===== src/rtl/ctrl_pkg.sv =====
// rtl/ctrl_pkg.sv - shared encodings for the multicycle control unit
// Purpose: state enum, op/cmd encodings, ALU control and datapath mux-select constants.
// Ports: none (package).
package ctrl_pkg;

  typedef enum logic [3:0] {
    FETCH     = 4'd0,
    DECODE    = 4'd1,
    MEM_ADR   = 4'd2,
    MEM_READ  = 4'd3,
    MEM_WB    = 4'd4,
    MEM_WRITE = 4'd5,
    EXEC_R    = 4'd6,
    EXEC_I    = 4'd7,
    ALU_WB    = 4'd8,
    BRANCH    = 4'd9
  } state_t;

  // instruction classes
  localparam logic [1:0] OP_DP  = 2'b00;
  localparam logic [1:0] OP_MEM = 2'b01;
  localparam logic [1:0] OP_BR  = 2'b10;
  localparam logic [1:0] OP_ILL = 2'b11;

  // data-processing commands
  localparam logic [3:0] CMD_AND = 4'b0000;
  localparam logic [3:0] CMD_SUB = 4'b0010;
  localparam logic [3:0] CMD_ADD = 4'b0100;
  localparam logic [3:0] CMD_CMP = 4'b1010;
  localparam logic [3:0] CMD_ORR = 4'b1100;

  // alu_control
  localparam logic [1:0] ALU_ADD = 2'b00;
  localparam logic [1:0] ALU_SUB = 2'b01;
  localparam logic [1:0] ALU_AND = 2'b10;
  localparam logic [1:0] ALU_ORR = 2'b11;

  // alu_src_b
  localparam logic [1:0] SRCB_REG  = 2'b00;
  localparam logic [1:0] SRCB_IMM  = 2'b01;
  localparam logic [1:0] SRCB_FOUR = 2'b10;

  // result_src
  localparam logic [1:0] RES_ALUOUT = 2'b00;
  localparam logic [1:0] RES_DATA   = 2'b01;
  localparam logic [1:0] RES_ALU    = 2'b10;

endpackage


===== src/rtl/alu_decoder.sv =====
// rtl/alu_decoder.sv - data-processing cmd/S to ALU control and flag request
// Purpose: combinational map shared by the multicycle and single-cycle control units.
// Ports: cmd (funct[4:1]), s (funct[0]) in; alu_control, flag_write, no_write out.
module alu_decoder
  import ctrl_pkg::*;
(
  input  logic [3:0] cmd,
  input  logic       s,
  output logic [1:0] alu_control,
  output logic       flag_write,
  output logic       no_write
);

  always_comb begin
    alu_control = ALU_ADD;
    unique case (cmd)
      CMD_ADD: alu_control = ALU_ADD;
      CMD_SUB: alu_control = ALU_SUB;
      CMD_AND: alu_control = ALU_AND;
      CMD_ORR: alu_control = ALU_ORR;
      CMD_CMP: alu_control = ALU_SUB;
      default: alu_control = ALU_ADD;
    endcase
  end

  // compare always sets flags and never writes its destination
  assign flag_write = s | (cmd == CMD_CMP);
  assign no_write   = (cmd == CMD_CMP);

endmodule


===== src/rtl/multi_cycle_control_fsm.sv =====
// rtl/multi_cycle_control_fsm.sv - multicycle processor main control FSM
// Purpose: sequences each instruction FETCH -> DECODE -> exec/mem/writeback and drives
//   datapath selects plus raw (ungated) write requests to the conditional-logic unit.
// Ports: clk, reset (sync, active-high), op, funct, rd_is_pc, mem_ready in;
//   ir_write, pc_write, pc_src, reg_write, mem_write, flag_write, no_write, adr_src,
//   alu_src_a, alu_src_b, result_src, alu_control, state_o out.
module multi_cycle_control_fsm
  import ctrl_pkg::*;
#(
  parameter int OP_W       = 2,
  parameter int FUNCT_W    = 6,
  parameter int ALU_CTRL_W = 2
) (
  input  logic                  clk,
  input  logic                  reset,
  input  logic [OP_W-1:0]       op,
  input  logic [FUNCT_W-1:0]    funct,
  input  logic                  rd_is_pc,
  input  logic                  mem_ready,
  output logic                  ir_write,
  output logic                  pc_write,
  output logic                  pc_src,
  output logic                  reg_write,
  output logic                  mem_write,
  output logic                  flag_write,
  output logic                  no_write,
  output logic                  adr_src,
  output logic                  alu_src_a,
  output logic [1:0]            alu_src_b,
  output logic [1:0]            result_src,
  output logic [ALU_CTRL_W-1:0] alu_control,
  output logic [3:0]            state_o
);

  state_t     state;
  state_t     next_state;
  logic [1:0] dec_alu_control;
  logic       dec_flag_write;
  logic       dec_no_write;
  logic [1:0] alu_ctrl_int;

  alu_decoder u_alu_decoder (
    .cmd         (funct[4:1]),
    .s           (funct[0]),
    .alu_control (dec_alu_control),
    .flag_write  (dec_flag_write),
    .no_write    (dec_no_write)
  );

  always_ff @(posedge clk) begin
    if (reset) state <= FETCH;
    else       state <= next_state;
  end

  always_comb begin
    next_state   = state;
    ir_write     = 1'b0;
    pc_write     = 1'b0;
    pc_src       = 1'b0;
    reg_write    = 1'b0;
    mem_write    = 1'b0;
    flag_write   = 1'b0;
    no_write     = 1'b0;
    adr_src      = 1'b0;
    alu_src_a    = 1'b1;
    alu_src_b    = SRCB_FOUR;
    result_src   = RES_ALU;
    alu_ctrl_int = ALU_ADD;

    unique case (state)
      FETCH: begin
        ir_write = mem_ready;
        pc_write = mem_ready;
        if (mem_ready) next_state = DECODE;
      end
      DECODE: begin
        unique case (op)
          OP_DP:   next_state = funct[5] ? EXEC_I : EXEC_R;
          OP_MEM:  next_state = MEM_ADR;
          OP_BR:   next_state = BRANCH;
          default: next_state = FETCH;
        endcase
      end
      EXEC_R, EXEC_I: begin
        alu_src_a    = 1'b0;
        alu_src_b    = (state == EXEC_I) ? SRCB_IMM : SRCB_REG;
        alu_ctrl_int = dec_alu_control;
        flag_write   = dec_flag_write;
        next_state   = ALU_WB;
      end
      ALU_WB: begin
        result_src = RES_ALUOUT;
        reg_write  = 1'b1;
        no_write   = dec_no_write;
        pc_src     = rd_is_pc;
        next_state = FETCH;
      end
      MEM_ADR: begin
        alu_src_a  = 1'b0;
        alu_src_b  = SRCB_IMM;
        next_state = funct[0] ? MEM_READ : MEM_WRITE;
      end
      MEM_READ: begin
        adr_src = 1'b1;
        if (mem_ready) next_state = MEM_WB;
      end
      MEM_WB: begin
        result_src = RES_DATA;
        reg_write  = 1'b1;
        pc_src     = rd_is_pc;
        next_state = FETCH;
      end
      MEM_WRITE: begin
        adr_src   = 1'b1;
        mem_write = mem_ready;
        if (mem_ready) next_state = FETCH;
      end
      BRANCH: begin
        alu_src_a  = 1'b0;
        alu_src_b  = SRCB_IMM;
        pc_src     = 1'b1;
        next_state = FETCH;
      end
      default: next_state = FETCH;
    endcase

    // reset abandons the instruction in flight: no writes leave this cycle
    if (reset) begin
      ir_write     = 1'b0;
      pc_write     = 1'b0;
      pc_src       = 1'b0;
      reg_write    = 1'b0;
      mem_write    = 1'b0;
      flag_write   = 1'b0;
      no_write     = 1'b0;
      adr_src      = 1'b0;
      alu_src_a    = 1'b1;
      alu_src_b    = SRCB_FOUR;
      result_src   = RES_ALU;
      alu_ctrl_int = ALU_ADD;
    end
  end

  assign alu_control = ALU_CTRL_W'(alu_ctrl_int);
  assign state_o     = state;

endmodule


===== config.mk =====
export PLATFORM = asap7
export DESIGN_NAME = multi_cycle_control_fsm
export DESIGN_NICKNAME = d
export VERILOG_FILES = /design/src/rtl/ctrl_pkg.sv /design/src/rtl/alu_decoder.sv /design/src/rtl/multi_cycle_control_fsm.sv
export SDC_FILE = /design/constraint.sdc
export NUM_CORES = 1
export LEC_CHECK = 0
export BUFFER_PORTS_ARGS = -buffer_cell BUFx3_ASAP7_75t_R
export CAP_MARGIN = 40
export CORE_MARGIN = 1
export CORE_UTILIZATION = 51
export CORNER = WC
export CTS_BUF_LIST = BUFx4_ASAP7_75t_R BUFx8_ASAP7_75t_R BUFx16f_ASAP7_75t_R
export CTS_CLUSTER_DIAMETER = 15
export DETAILED_ROUTE_END_ITERATION = 10
export GPL_TIMING_DRIVEN = 0
export PLACE_DENSITY = 0.89
export SLEW_MARGIN = 30
export SYNTH_ARGS = -nofsm -noshare
export SYNTH_HDL_FRONTEND = slang
export SYNTH_SLANG_ARGS = --single-unit

===== constraint.sdc =====
# times in ps, capacitances in fF
create_clock -name clk -period 670 [get_ports clk]
set_clock_uncertainty 5 [all_clocks]
set_input_delay 134 -clock clk [delete_from_list [all_inputs] [get_ports clk]]
set_output_delay 134 -clock clk [all_outputs]
set_load 3 [all_outputs]

-- Word level (Yosys, flattened, before mapping)
Cells that the tools add are included.
- register bits after elaboration: 4
- output and inout port bits: 19
- eq/ne operators: 17
- muxes and demuxes: 31
- bitwise gates (word level): 1
- reductions and logical operators: 10
- operator list (operator ; number):
    $pmux 4 s6 ; 1
    $mux 1 ; 17
    $eq 4x3->1 const B ; 4
    $eq 4x4->1 const B ; 4
    $eq 4x2->1 const B ; 3
    $mux 4 ; 3
    $pmux 4 s3 ; 1
    $reduce_or 2->1 ; 5
    $logic_not 4->1 ; 2
    $mux 2 ; 4
    $pmux 2 s2 ; 2
    $ne 2x2->1 const B ; 3
    $pmux 2 s3 ; 1
    $eq 4x1->1 const B ; 1
    $reduce_or 4->1 ; 1
    $mux 3 ; 1
    $reduce_and 3->1 ; 1
    $eq 2x1->1 const B ; 1
    $eq 2x2->1 const B ; 1
    $logic_not 2->1 ; 1
    $pmux 1 s2 ; 1
    $or 1x1->1 ; 1

-- Depth between registers and ports, before layout
Gate-level depths: netlist (run 1).
- word-level depth: 5
- mapped depth: 6

-- Cells and area by module
From an unflattened synthesis (run 1), not the netlist that was laid out.
- cell total of the unflattened synthesis: 75
- area total of the unflattened synthesis: 7.786 um2
- by module, submodules not included (module ; instances ; cells an instance ; area each (um2) ; seq. area each (um2)):
    multi_cycle_control_fsm ; 1 ; 64 ; 6.780 ; 1.166
    alu_decoder ; 1 ; 11 ; 1.006 ; 0.000

-- Worst setup path after synthesis (run 1)
OpenSTA, ideal clock, no wires.
- path type: input to output
- start: input port reset
- end: output port result_src[1]
- arrival: 332.3 ps
- required time: 531.0 ps
- slack: 198.7 ps
- stages on the path: 6
- path buffers: 2
- path through: BUFx3 > INVx1 > AND2x2 > OA211x2 > BUFx3 > INVx2
- longest elaborated chain between the ends: 1
- ends and longest elaborated chain (what ; RTL line ; source):
    start, declared ; multi_cycle_control_fsm.sv:15 ; input logic reset,
    $mux 2 ; multi_cycle_control_fsm.sv:128 ; if (reset) begin
    end, declared ; multi_cycle_control_fsm.sv:30 ; output logic [1:0] result_src,
Every way passes these cells.

-- Worst setup path in the final report (run 1)
- start: register state[0], in the netlist state_o[0]
- end: output port alu_src_b[1]
- longest elaborated chain between the ends: 4
- elaborated cells between the ends (all ways): 8
- those cells by class: eq/ne (4); mux (2); reduce/logical (2)
- ends and longest elaborated chain (what ; RTL line ; source):
    start, declared ; multi_cycle_control_fsm.sv:35 ; state_t state;
    start signal, assigned ; multi_cycle_control_fsm.sv:52 ; else state <= next_state;
    $eq 4x3->1 (tied with other cells) ; multi_cycle_control_fsm.sv:70 ; unique case (state)
    $reduce_or 2->1 ; - ;
    $pmux 2 s2 * ; multi_cycle_control_fsm.sv:70 ;
    $mux 2 * ; multi_cycle_control_fsm.sv:128 ;
    end, declared ; multi_cycle_control_fsm.sv:29 ; output logic [1:0] alu_src_b,
Mark *: on every way between the ends. The rest lies on a longest branch, timed or not.

==> metrics.md, run 1 <==
| Metric | Value |
|---|---|
| Critical Path End Type | `output pin` |
| Share of layout cells above drive strength 1 | `59.65%` |
| # IOs | `31` |
| Hold buffers post-CTS | `0` |
| Yosys reg bits | `4` |
| First-pass GRT wire length | `328 microns` |
| Final setup vio count | `0` |
| Post-Place Worst Slack | `177.3 ps` |
| TritonCTS clock tree | `built` |
| Die span in x | `6.086 microns` |
| Hold crit path type | `input port to register` |
| Max-slew violation count | `0` |
| Via count | `891` |
| Gr ovfl total | `0` |
| Initial Utilization | `55.62%` |
| Post-synthesis cell count | `82` |
| Largest net degree at the start of global routing | `11` |
| Core area | `15.31 sq um` |
| Largest register FFs | `4` |
| PostCTS Resize Cnt | `0` |
| Simple-gate share of the synthesized area | `34.93%` |
| Post-synthesis xor/xnor area fraction | `5.651%` |
| Internal power | `0.03884 mW` |
| Area leader, netlist | `DFFHQNx1` |
| Clock Sinks | `4` |
| Relative slew slack | `73.32%` |
| Max cap viols | `0` |
| Compound-Gate Fraction of Synth Area | `26.20%` |
| Leak pwr | `199.0 nW` |
| Ant. Diodes | `0` |
| Worst R2R Path Depth | `5` |
| Outcome | `finished clean` |
| Tcrit/Tclk final | `79.42%` |
| Hold Path Stages | `3` |
| Die Ht | `6.086 microns` |
| Initial DRC Count | `7` |
| Clk network pwr share | `12.8%` |
| Port Buffers | `29` |
| TNS Setup | `0 ps` |
| Crit Path Max Fanout | `10` |
| Post-DP Area | `11.87 sq um` |
| Synth unique cells | `23` |
| Total GRT Usage | `7.188%` |
| Synth area leaders | `DFFHQNx1 (14%), OA211x2 (8.2%), AND2x2 (6.2%), AND3x1 (6.2%), NOR2x1 (6.2%)` |
| Clock slew at reported path FFs | `16 ps` |
| Min setup slack post-route | `137.9 ps` |
| Cts bufs inserted | `3` |
| Fin. Hold Viols | `0` |
| Main combinational cell family by area after synthesis | `simple AND/OR/NAND/NOR gates` |
| Die area | `37.04 sq um` |
| Worst-Skew Late Latency | `64 ps` |
| Unrepaired setup endpoints after global routing | `no` |
| Flop pwr share | `16.5%` |
| Psw | `0.02812 mW` |
| Routed Antenna Nets | `0` |
| YS warnings | `1` |
| Synthesis-to-layout area growth | `42.97%` |
| Min cycle time layout | `532.1 ps` |
| CTS root buf | `BUFx4` |
| WL final | `200 microns` |
| F_max | `1879 MHz` |
| Peak supply drop | `2151 uV` |
| Fin area | `12.17 sq um` |
| Crit start category | `register` |
| Routed wl M3 | `92 microns` |
| Fill count | `89` |
| Htree depth | `1` |
| DRC | `0` |
| DRT Pass-1 Iters | `2` |
| M4 WL | `24 microns` |
| Fin nets | `128` |
| M2 Routed Length | `69 microns` |
| Sequential area share after synthesis | `13.70%` |
| Data required, critical path | `531 ps` |
| Setup Buffers After CTS | `0` |
| Wirelength per Cell | `1.408 microns` |
| HPWL after DPL | `162.9 microns` |
| Comb pwr share | `70.7%` |
| Std cell rows | `14` |
| Vias in the first global route | `815` |
| Final RePlAce weighted congestion | `0.4878` |
| Adder-Cell Fraction of Synth Area | `0%` |
| Syn_nets | `94` |
| CTS max path bufs | `2` |
| Synthesized area | `8.515 sq um` |
| Worst slew pin tran | `85.37 ps` |
| Synth top area share | `13.70%` |
| Worst Path Arrival | `393 ps` |
| Synth Area per Inst | `0.1038 sq um` |
| Switching part of the total | `41.87%` |
| Vias per Instance | `6.275` |
| Cell Pwr Density | `5517 mW/mm^2` |
| CP Class | `register to output pin` |
## logic make-up after synthesis
family | Yosys count
AO/OA/AOI/OAI | 21
XOR/XNOR | 3
buffers and inverters | 23
flip-flops | 4
AND/OR/NAND/NOR | 31
## cells in the final DEF (no fill, tap or decap), drive strengths merged
cell type and n:
AND3 6, OR5 1, DFFHQN 4, AO21 5, OA21 5, OA211 6, AND2 6, BUF 43
XOR2 2, AO32 1, AOI21 2, OR3 2, OAI21 2, AND5 4, NOR2 6, XNOR2 1
NAND2 2, INV 12, AND4 4
## layout make-up
class | count | area (sq um) | share of cell area, %
multi-input cells | 55 | 5.686 | 46.71
flip-flops and latches | 4 | 1.166 | 9.581
plain buffers | 11 | 1.079 | 8.862
inverters | 12 | 0.5832 | 4.790
well taps | 28 | 0.8165 | 6.707
repair buffers | 29 | 2.537 | 20.84
clock buffers | 3 | 0.3062 | 2.515
## metal layers
layer  global-route usage [%]  vias to the layer above  part of all wire [%]
M5                      4.248                        0                   6.5
M7                          0                        -                     0
M2                      14.48                      443                    35
M4                      3.542                       20                    12
M3                      13.24                       81                    46
M1                          -                      347                     -
M6                          0                        0                     0
## critical path: stages (launching register included)
cell and delay [ps]:
DFFHQNx1 106, BUFx2 66, OA211x2 56, INVx1 14
AO21x1 31, BUFx2 28, BUFx3 28
## Yosys cell counts
cell type and n:
XOR2x2 2, AND4x1 4, INVx1 8, AND3x1 6
NAND2x1 1, NOR2x1 6, AND5x1 4, INVx2 4
XNOR2x2 1, AO21x1 5, DFFHQNx1 4, AOI21x1 2
BUFx2 4, OA21x2 5, BUFx6f 3, AO32x1 1
OAI21x1 2, OR3x1 2, AND2x2 6, OA211x2 6
OR5x1 1, NAND2x2 1, BUFx3 4
## final timing paths
kind | startpoint | end | slack [ps]
worst max register to register | state_o[0] | state_o[2] | 334
worst min register to register | state_o[1] | state_o[1] | 150
worst min-delay path | op[1] | state_o[3] | 142
worst max-delay path | state_o[0] | alu_src_b[1] | 138
## power by group through the flow
| stage | combinational [mW] | clock, mW | sequential [mW] |
|---|---|---|---|
| finish | 0.0475 | 0.00858 | 0.0111 |
| CTS | 0.0475 | 0.00849 | 0.0111 |
| global route | 0.0496 | 0.00886 | 0.0112 |
| detailed placement | 0.0474 | 0 | 0.0112 |
| global placement | 0.0471 | 0 | 0.0112 |
| floorplan | 0.0370 | 0 | 0.0110 |
## per-stage QoR
step	util [%]	std cells	hold WS [ps]	total power, mW
finish	79.52	142	142.2	0.06716
global route	79.52	142	141.7	0.06961
CTS	79.52	142	142.3	0.06706
detailed placement	77.52	139	148.0	0.05858
global placement	77.52	139	146.1	0.05824
floorplan	-	82	146.7	0.04799
Note: power is estimated with default switching activity, not from simulation.
==> run 2, diff against run 1 <==
--- a/config.mk
+++ b/config.mk
@@ -8,13 +8,13 @@
 export BUFFER_PORTS_ARGS = -buffer_cell BUFx3_ASAP7_75t_R
 export CAP_MARGIN = 40
 export CORE_MARGIN = 1
-export CORE_UTILIZATION = 51
+export CORE_UTILIZATION = 47
 export CORNER = WC
 export CTS_BUF_LIST = BUFx4_ASAP7_75t_R BUFx8_ASAP7_75t_R BUFx16f_ASAP7_75t_R
 export CTS_CLUSTER_DIAMETER = 15
 export DETAILED_ROUTE_END_ITERATION = 10
 export GPL_TIMING_DRIVEN = 0
-export PLACE_DENSITY = 0.89
+export PLACE_DENSITY = 0.84
 export SLEW_MARGIN = 30
 export SYNTH_ARGS = -nofsm -noshare
 export SYNTH_HDL_FRONTEND = slang
==> constraint.sdc (replaced) <==
# times in ps, capacitances in fF
create_clock -name clk -period 490 [get_ports clk]
set_clock_uncertainty 5 [all_clocks]
set_input_delay 98 -clock clk [delete_from_list [all_inputs] [get_ports clk]]
set_output_delay 98 -clock clk [all_outputs]
set_load 3 [all_outputs]
==> metrics.md, run 2 (synthesized netlist as in run 1, its figures left out) <==
| Metric | Value |
|---|---|
| Fin area | `12.31 sq um (+1.1%)` |
| Fin. Hold Viols | `0 (unchanged)` |
| Crit Path Max Fanout | `10 (unchanged)` |
| Peak supply drop | `2118 uV (-1.6%)` |
| WL final | `199 microns (-0.50%)` |
| HPWL after DPL | `160.7 microns (-1.4%)` |
| M2 Routed Length | `60 microns (-13%)` |
| Clock Sinks | `4 (unchanged)` |
| Ant. Diodes | `0 (unchanged)` |
| Final RePlAce weighted congestion | `0.4951 (+1.5%)` |
| Unrepaired setup endpoints after global routing | `no` |
| Std cell rows | `15 (+1)` |
| DRC | `0 (unchanged)` |
| Worst slew pin tran | `69.70 ps (-15.67 ps)` |
| First-pass GRT wire length | `312 microns (-4.9%)` |
| Cts bufs inserted | `3 (unchanged)` |
| Critical Path End Type | `output pin` |
| Tcrit/Tclk final | `95.86%` |
| Leak pwr | `200.0 nW (+0.49%)` |
| Data required, critical path | `387 ps (-144 ps)` |
| Die Ht | `6.256 microns (+2.8%)` |
| Share of layout cells above drive strength 1 | `60.00% (+0.35 points)` |
| Wirelength per Cell | `1.372 microns (-2.6%)` |
| Max-slew violation count | `0 (unchanged)` |
| Via count | `873 (-2.0%)` |
| Cell Pwr Density | `7560 mW/mm^2 (+37%)` |
| CTS root buf | `BUFx4` |
| DRT Pass-1 Iters | `2 (unchanged)` |
| F_max | `2129 MHz` |
| Layout Utilization | `72.14% (-7.4 points)` |
| Core area | `17.06 sq um (+11%)` |
| Vias in the first global route | `860 (+5.5%)` |
| Largest register FFs | `4 (unchanged)` |
| Total GRT Usage | `6.420% (-0.77 points)` |
| Crit start category | `register` |
| Final setup vio count | `0 (unchanged)` |
| Die area | `39.14 sq um (+5.7%)` |
| Synthesis-to-layout area growth | `44.52%` |
| Fin nets | `129 (+0.78%)` |
| Max cap viols | `0 (unchanged)` |
| TritonCTS clock tree | `built` |
| Vias per Instance | `6.021 (-4.0%)` |
| Initial Utilization | `49.92% (-5.7 points)` |
| Worst-Skew Late Latency | `64 ps (about the same)` |
| Port Buffers | `29 (unchanged)` |
| Outcome | `finished clean` |
| Largest net degree at the start of global routing | `11 (unchanged)` |
| Clock slew at reported path FFs | `16 ps (about the same)` |
| Die span in x | `6.256 microns (+2.8%)` |
| Routed wl M3 | `95 microns (+3.3%)` |
| Min cycle time layout | `469.7 ps` |
| Most common cell after layout, fill and taps aside | `BUFx3` |
| Initial DRC Count | `17 (+10)` |
| Hold crit path type | `input port to register` |
| CTS max path bufs | `2 (unchanged)` |
| Post-DP Area | `11.93 sq um (+0.49%)` |
| Gr ovfl total | `0 (unchanged)` |
| Most frequent cells in the layout | `BUFx3 (33), INVx1 (8)` |
| # IOs | `31 (unchanged)` |
| TNS Setup | `0 ps (unchanged)` |
| Htree depth | `1 (unchanged)` |
| CP Class | `register to output pin` |
| Worst Path Arrival | `367 ps (-26 ps)` |
| PostCTS Resize Cnt | `0 (unchanged)` |
| Relative slew slack | `78.22% (+4.9 points)` |
| M4 WL | `30 microns (+25%)` |
| Routed Antenna Nets | `0 (unchanged)` |
[run 2: metal layers]
metal | global-route usage [%] | part of all wire, %
M2 | 11.17 | 30
M3 | 12.73 | 48
M4 | 4.171 | 15
M5 | 3.563 | 5.5
M6 | 0 | 0
M7 | 0 | 0
[run 2: timing repair]
item / 4_1_cts / 5_1_grt
setup buffers: 1 / 0
hold buffers: 0 / 0
endpoints found under the setup margin: 1 / 0
[run 2: power breakdown]
| group | internal [mW] | switching [mW] | total [mW] |
|---|---|---|---|
| Clock | 0.00852 | 0.00336 | 0.0119 |
| Sequential | 0.0121 | 0.00154 | 0.0137 |
| Combinational | 0.0332 | 0.0340 | 0.0674 |
[run 2: critical path, stage by stage, from the launching register on]
cell	delay, ps
DFFHQNx1	88
BUFx6f	42
NAND2x2	19
OR3x1	52
AO21x1	39
BUFx2	30
BUFx3	31
[run 2: worst paths after layout]
path / from / endpoint / slack [ps] / depth (start not counted)
worst max-delay path: state_o[1] / alu_src_b[1] / 20 / 6
worst min-delay path: op[1] / state_o[3] / 102 / 3
worst max register to register: state_o[0] / state_o[2] / 152 / 6
worst min register to register: state_o[1] / state_o[1] / 146 / 3
[run 2: final cells by class]
class	count	area [sq um]
Multi-Input combinational cell	55	5.686
Fill cell	112	4.753
Timing Repair Buffer	30	2.610
Sequential cell	4	1.166
Buffer	11	1.079
Tap cell	30	0.8748
Inverter	12	0.5832
Clock buffer	3	0.3062
[run 2: per-stage QoR]
step	total power [mW]	hold slack, ps	setup slack, ps	instances
2_1_floorplan	0.06557	141.7	71.10	82
5_1_grt	0.09616	103.8	9.470	145
3_5_place_dp	0.08010	145.1	58.11	141
4_1_cts	0.09284	103.2	20.66	145
3_3_place_gp	0.07947	144.5	62.46	141
6_report	0.09302	102.4	20.28	145
==> run 3, diff against run 2 <==
--- a/config.mk
+++ b/config.mk
@@ -15,7 +15,7 @@
 export DETAILED_ROUTE_END_ITERATION = 10
 export GPL_TIMING_DRIVEN = 0
 export PLACE_DENSITY = 0.84
-export SLEW_MARGIN = 30
+export SETUP_SLACK_MARGIN = 40.0
 export SYNTH_ARGS = -nofsm -noshare
 export SYNTH_HDL_FRONTEND = slang
 export SYNTH_SLANG_ARGS = --single-unit
==> metrics.md, run 3 (synthesized netlist as in run 1, its figures left out) <==
| Metric | Value |
|---|---|
| Critical Path End Type | `output pin` |
| Cts bufs inserted | `3 (unchanged)` |
| Inst Count DP | `141 (unchanged)` |
| Min cycle time layout | `456.9 ps (-12.83 ps)` |
| Largest register FFs | `4 (unchanged)` |
| Worst Path Arrival | `354 ps (-13 ps)` |
| Routed Antenna Nets | `0 (unchanged)` |
| Comb pwr share | `74.4% (+1.9 points)` |
| DRC | `0 (unchanged)` |
| Crit start category | `register` |
| Fin nets | `138 (+7.0%)` |
| Design Power | `0.09963 mW (+7.1%)` |
| M4 WL | `31 microns (+3.3%)` |
| CTS max path bufs | `2 (unchanged)` |
| Synthesis-to-layout area growth | `55.99%` |
| Gr ovfl total | `0 (unchanged)` |
| # IOs | `31 (unchanged)` |
| Layout Utilization | `77.86% (+5.7 points)` |
| Initial Utilization | `49.92% (unchanged)` |
| Clock slew at reported path FFs | `16 ps (about the same)` |
| Die span in x | `6.256 microns (unchanged)` |
| Outcome | `finished clean` |
| Hold buffers post-CTS | `0 (unchanged)` |
| Initial DRC Count | `27 (+10)` |
| Internal power | `0.05873 mW (+9.0%)` |
| Relative slew slack | `78.73% (+0.51 points)` |
| Switching part of the total | `40.83% (-1.0 points)` |
| Final RePlAce weighted congestion | `0.4951 (unchanged)` |
| Peak supply drop | `2418 uV (+14%)` |
| HPWL after DPL | `160.7 microns (unchanged)` |
| Most frequent cells in the layout | `BUFx3 (36), BUFx2 (9), INVx1 (8)` |
| Worst slew pin tran | `68.07 ps (-1.636 ps)` |
| Psw | `0.04068 mW (+4.5%)` |
| Worst path max stage delay | `88 ps (about the same)` |
| Ant. Diodes | `0 (unchanged)` |
| Htree depth | `1 (unchanged)` |
| Final non-filler cell total | `154 (+6.2%)` |
| M2 Routed Length | `67 microns (+12%)` |
| Routed wl M3 | `101 microns (+6.3%)` |
| Via count | `911 (+4.4%)` |
| Crit Path Max Fanout | `6 (-4)` |
| Cell Pwr Density | `7501 mW/mm^2 (-0.77%)` |
| Fill count | `101 (-9.8%)` |
| Max-slew violation count | `0 (unchanged)` |
| Most used cell, CP | `BUFx6f` |
| Wirelength per Cell | `1.377 microns (+0.31%)` |
| Leak pwr | `222.6 nW (+11%)` |
| F_max | `2189 MHz (+2.8%)` |
| WL final | `212 microns (+6.5%)` |
| TritonCTS clock tree | `built` |
| Flop pwr share | `13.7% (-1.0 points)` |
| Clock Sinks | `4 (unchanged)` |
| Core area | `17.06 sq um (unchanged)` |
| Vias in the first global route | `890 (+3.5%)` |
| Port Buffers | `29 (unchanged)` |
| Most common cell after layout, fill and taps aside | `BUFx3` |
| Die area | `39.14 sq um (unchanged)` |
| Largest net degree at the start of global routing | `11 (unchanged)` |
| Std cell rows | `15 (unchanged)` |
| Max cap viols | `0 (unchanged)` |
| Worst-Skew Late Latency | `64 ps (about the same)` |
| Unrepaired setup endpoints after global routing | `yes` |
| Vias per Instance | `5.916 (-1.7%)` |
| DRT Pass-1 Iters | `2 (unchanged)` |
| Final setup vio count | `0 (unchanged)` |
| Fin Hold WS | `102.9 ps (+0.4860 ps)` |
| Total GRT Usage | `6.903% (+0.48 points)` |
| CTS root buf | `BUFx4` |
| Clk network pwr share | `11.9% (-0.9 points)` |
| First-pass GRT wire length | `333 microns (+6.7%)` |
| Hold crit path type | `input port to register` |
| CP Class | `register to output pin` |
| Crit-path cells | `BUFx6f > NAND2x2 > OR3x1 > AO21x1 > BUFx3 > BUFx6f` |
| Fin. Hold Viols | `0 (unchanged)` |
| Tcrit/Tclk final | `93.24% (-2.6 points)` |
| TNS Setup | `0 ps (unchanged)` |
| Crit-path slowest cell | `DFFHQNx1` |
| Share of layout cells above drive strength 1 | `62.90% (+2.9 points)` |
| Die Ht | `6.256 microns (unchanged)` |
| Data required, critical path | `387 ps (about the same)` |
-- run 3: cell types whose count changed in the layout (fill, tap and decap cells not counted) --
cell	before	now
AND2x2	6	4
AND2x4	0	2
BUFx2	5	9
BUFx3	33	36
BUFx6f	3	5
INVx2	4	3
INVx3	0	1
-- run 3: power groups by stage --
stage / logic (mW) / clock network (mW) / registers, mW
finish: 0.0741 / 0.0119 / 0.0137
global route: 0.0767 / 0.0122 / 0.0139
CTS: 0.0727 / 0.0117 / 0.0137
detailed placement: 0.0646 / 0 / 0.0155
global placement: 0.0641 / 0 / 0.0154
floorplan: 0.0506 / 0 / 0.0150
-- run 3: final timing paths --
kind | startpoint | to | slack, ps | cells past startpoint
worst max-delay path | state_o[1] | alu_src_b[1] | 33 | 6
worst min-delay path | op[1] | state_o[3] | 103 | 3
worst max register to register | state_o[1] | state_o[2] | 136 | 7
worst min register to register | state_o[1] | state_o[1] | 146 | 3
-- run 3: what timing repair did --
item / CTS / global route
resized for setup: 6 / 3
endpoints found under the setup margin: 9 / 7
pin swaps: 3 / 5
setup buffers: 8 / 2
cloned: 0 / 0
-- run 3: worst max-delay path, delay by kind of cell, from the launching register on --
family,cells,cell delay (ps)
buffers and inverters,3,95
and+or+nand+nor,2,67
DFF,1,88
AOI/OAI and AO/OA,1,39
-- run 3: metrics by stage --
step	worst slack (ps)	area [sq um]
floorplan	71.10	8.515
global placement	62.46	11.93
detailed placement	58.11	11.93
CTS	34.45	13.03
global route	21.72	13.28
finish	33.11	13.28
-- run 3: layout make-up --
type                    count  area [sq um]  share of cell area, %
multi-input cells          55         5.803                  43.69
flip-flops and latches      4         1.166                  8.782
repair buffers             39         3.412                  25.69
plain buffers              11         1.123                  8.452
clock buffers               3        0.3062                  2.305
inverters                  12        0.5978                  4.501
well taps                  30        0.8748                  6.586
-- run 3: metal layers --
layer / vias to the layer above / share of wire, % / GRT usage [%]
M1: 367 / - / -
M2: 454 / 32 / 12.62
M3: 71 / 48 / 14.05
M4: 19 / 15 / 3.592
M5: 0 / 5.2 / 3.563
M6: 0 / 0 / 0
M7: - / 0 / 0
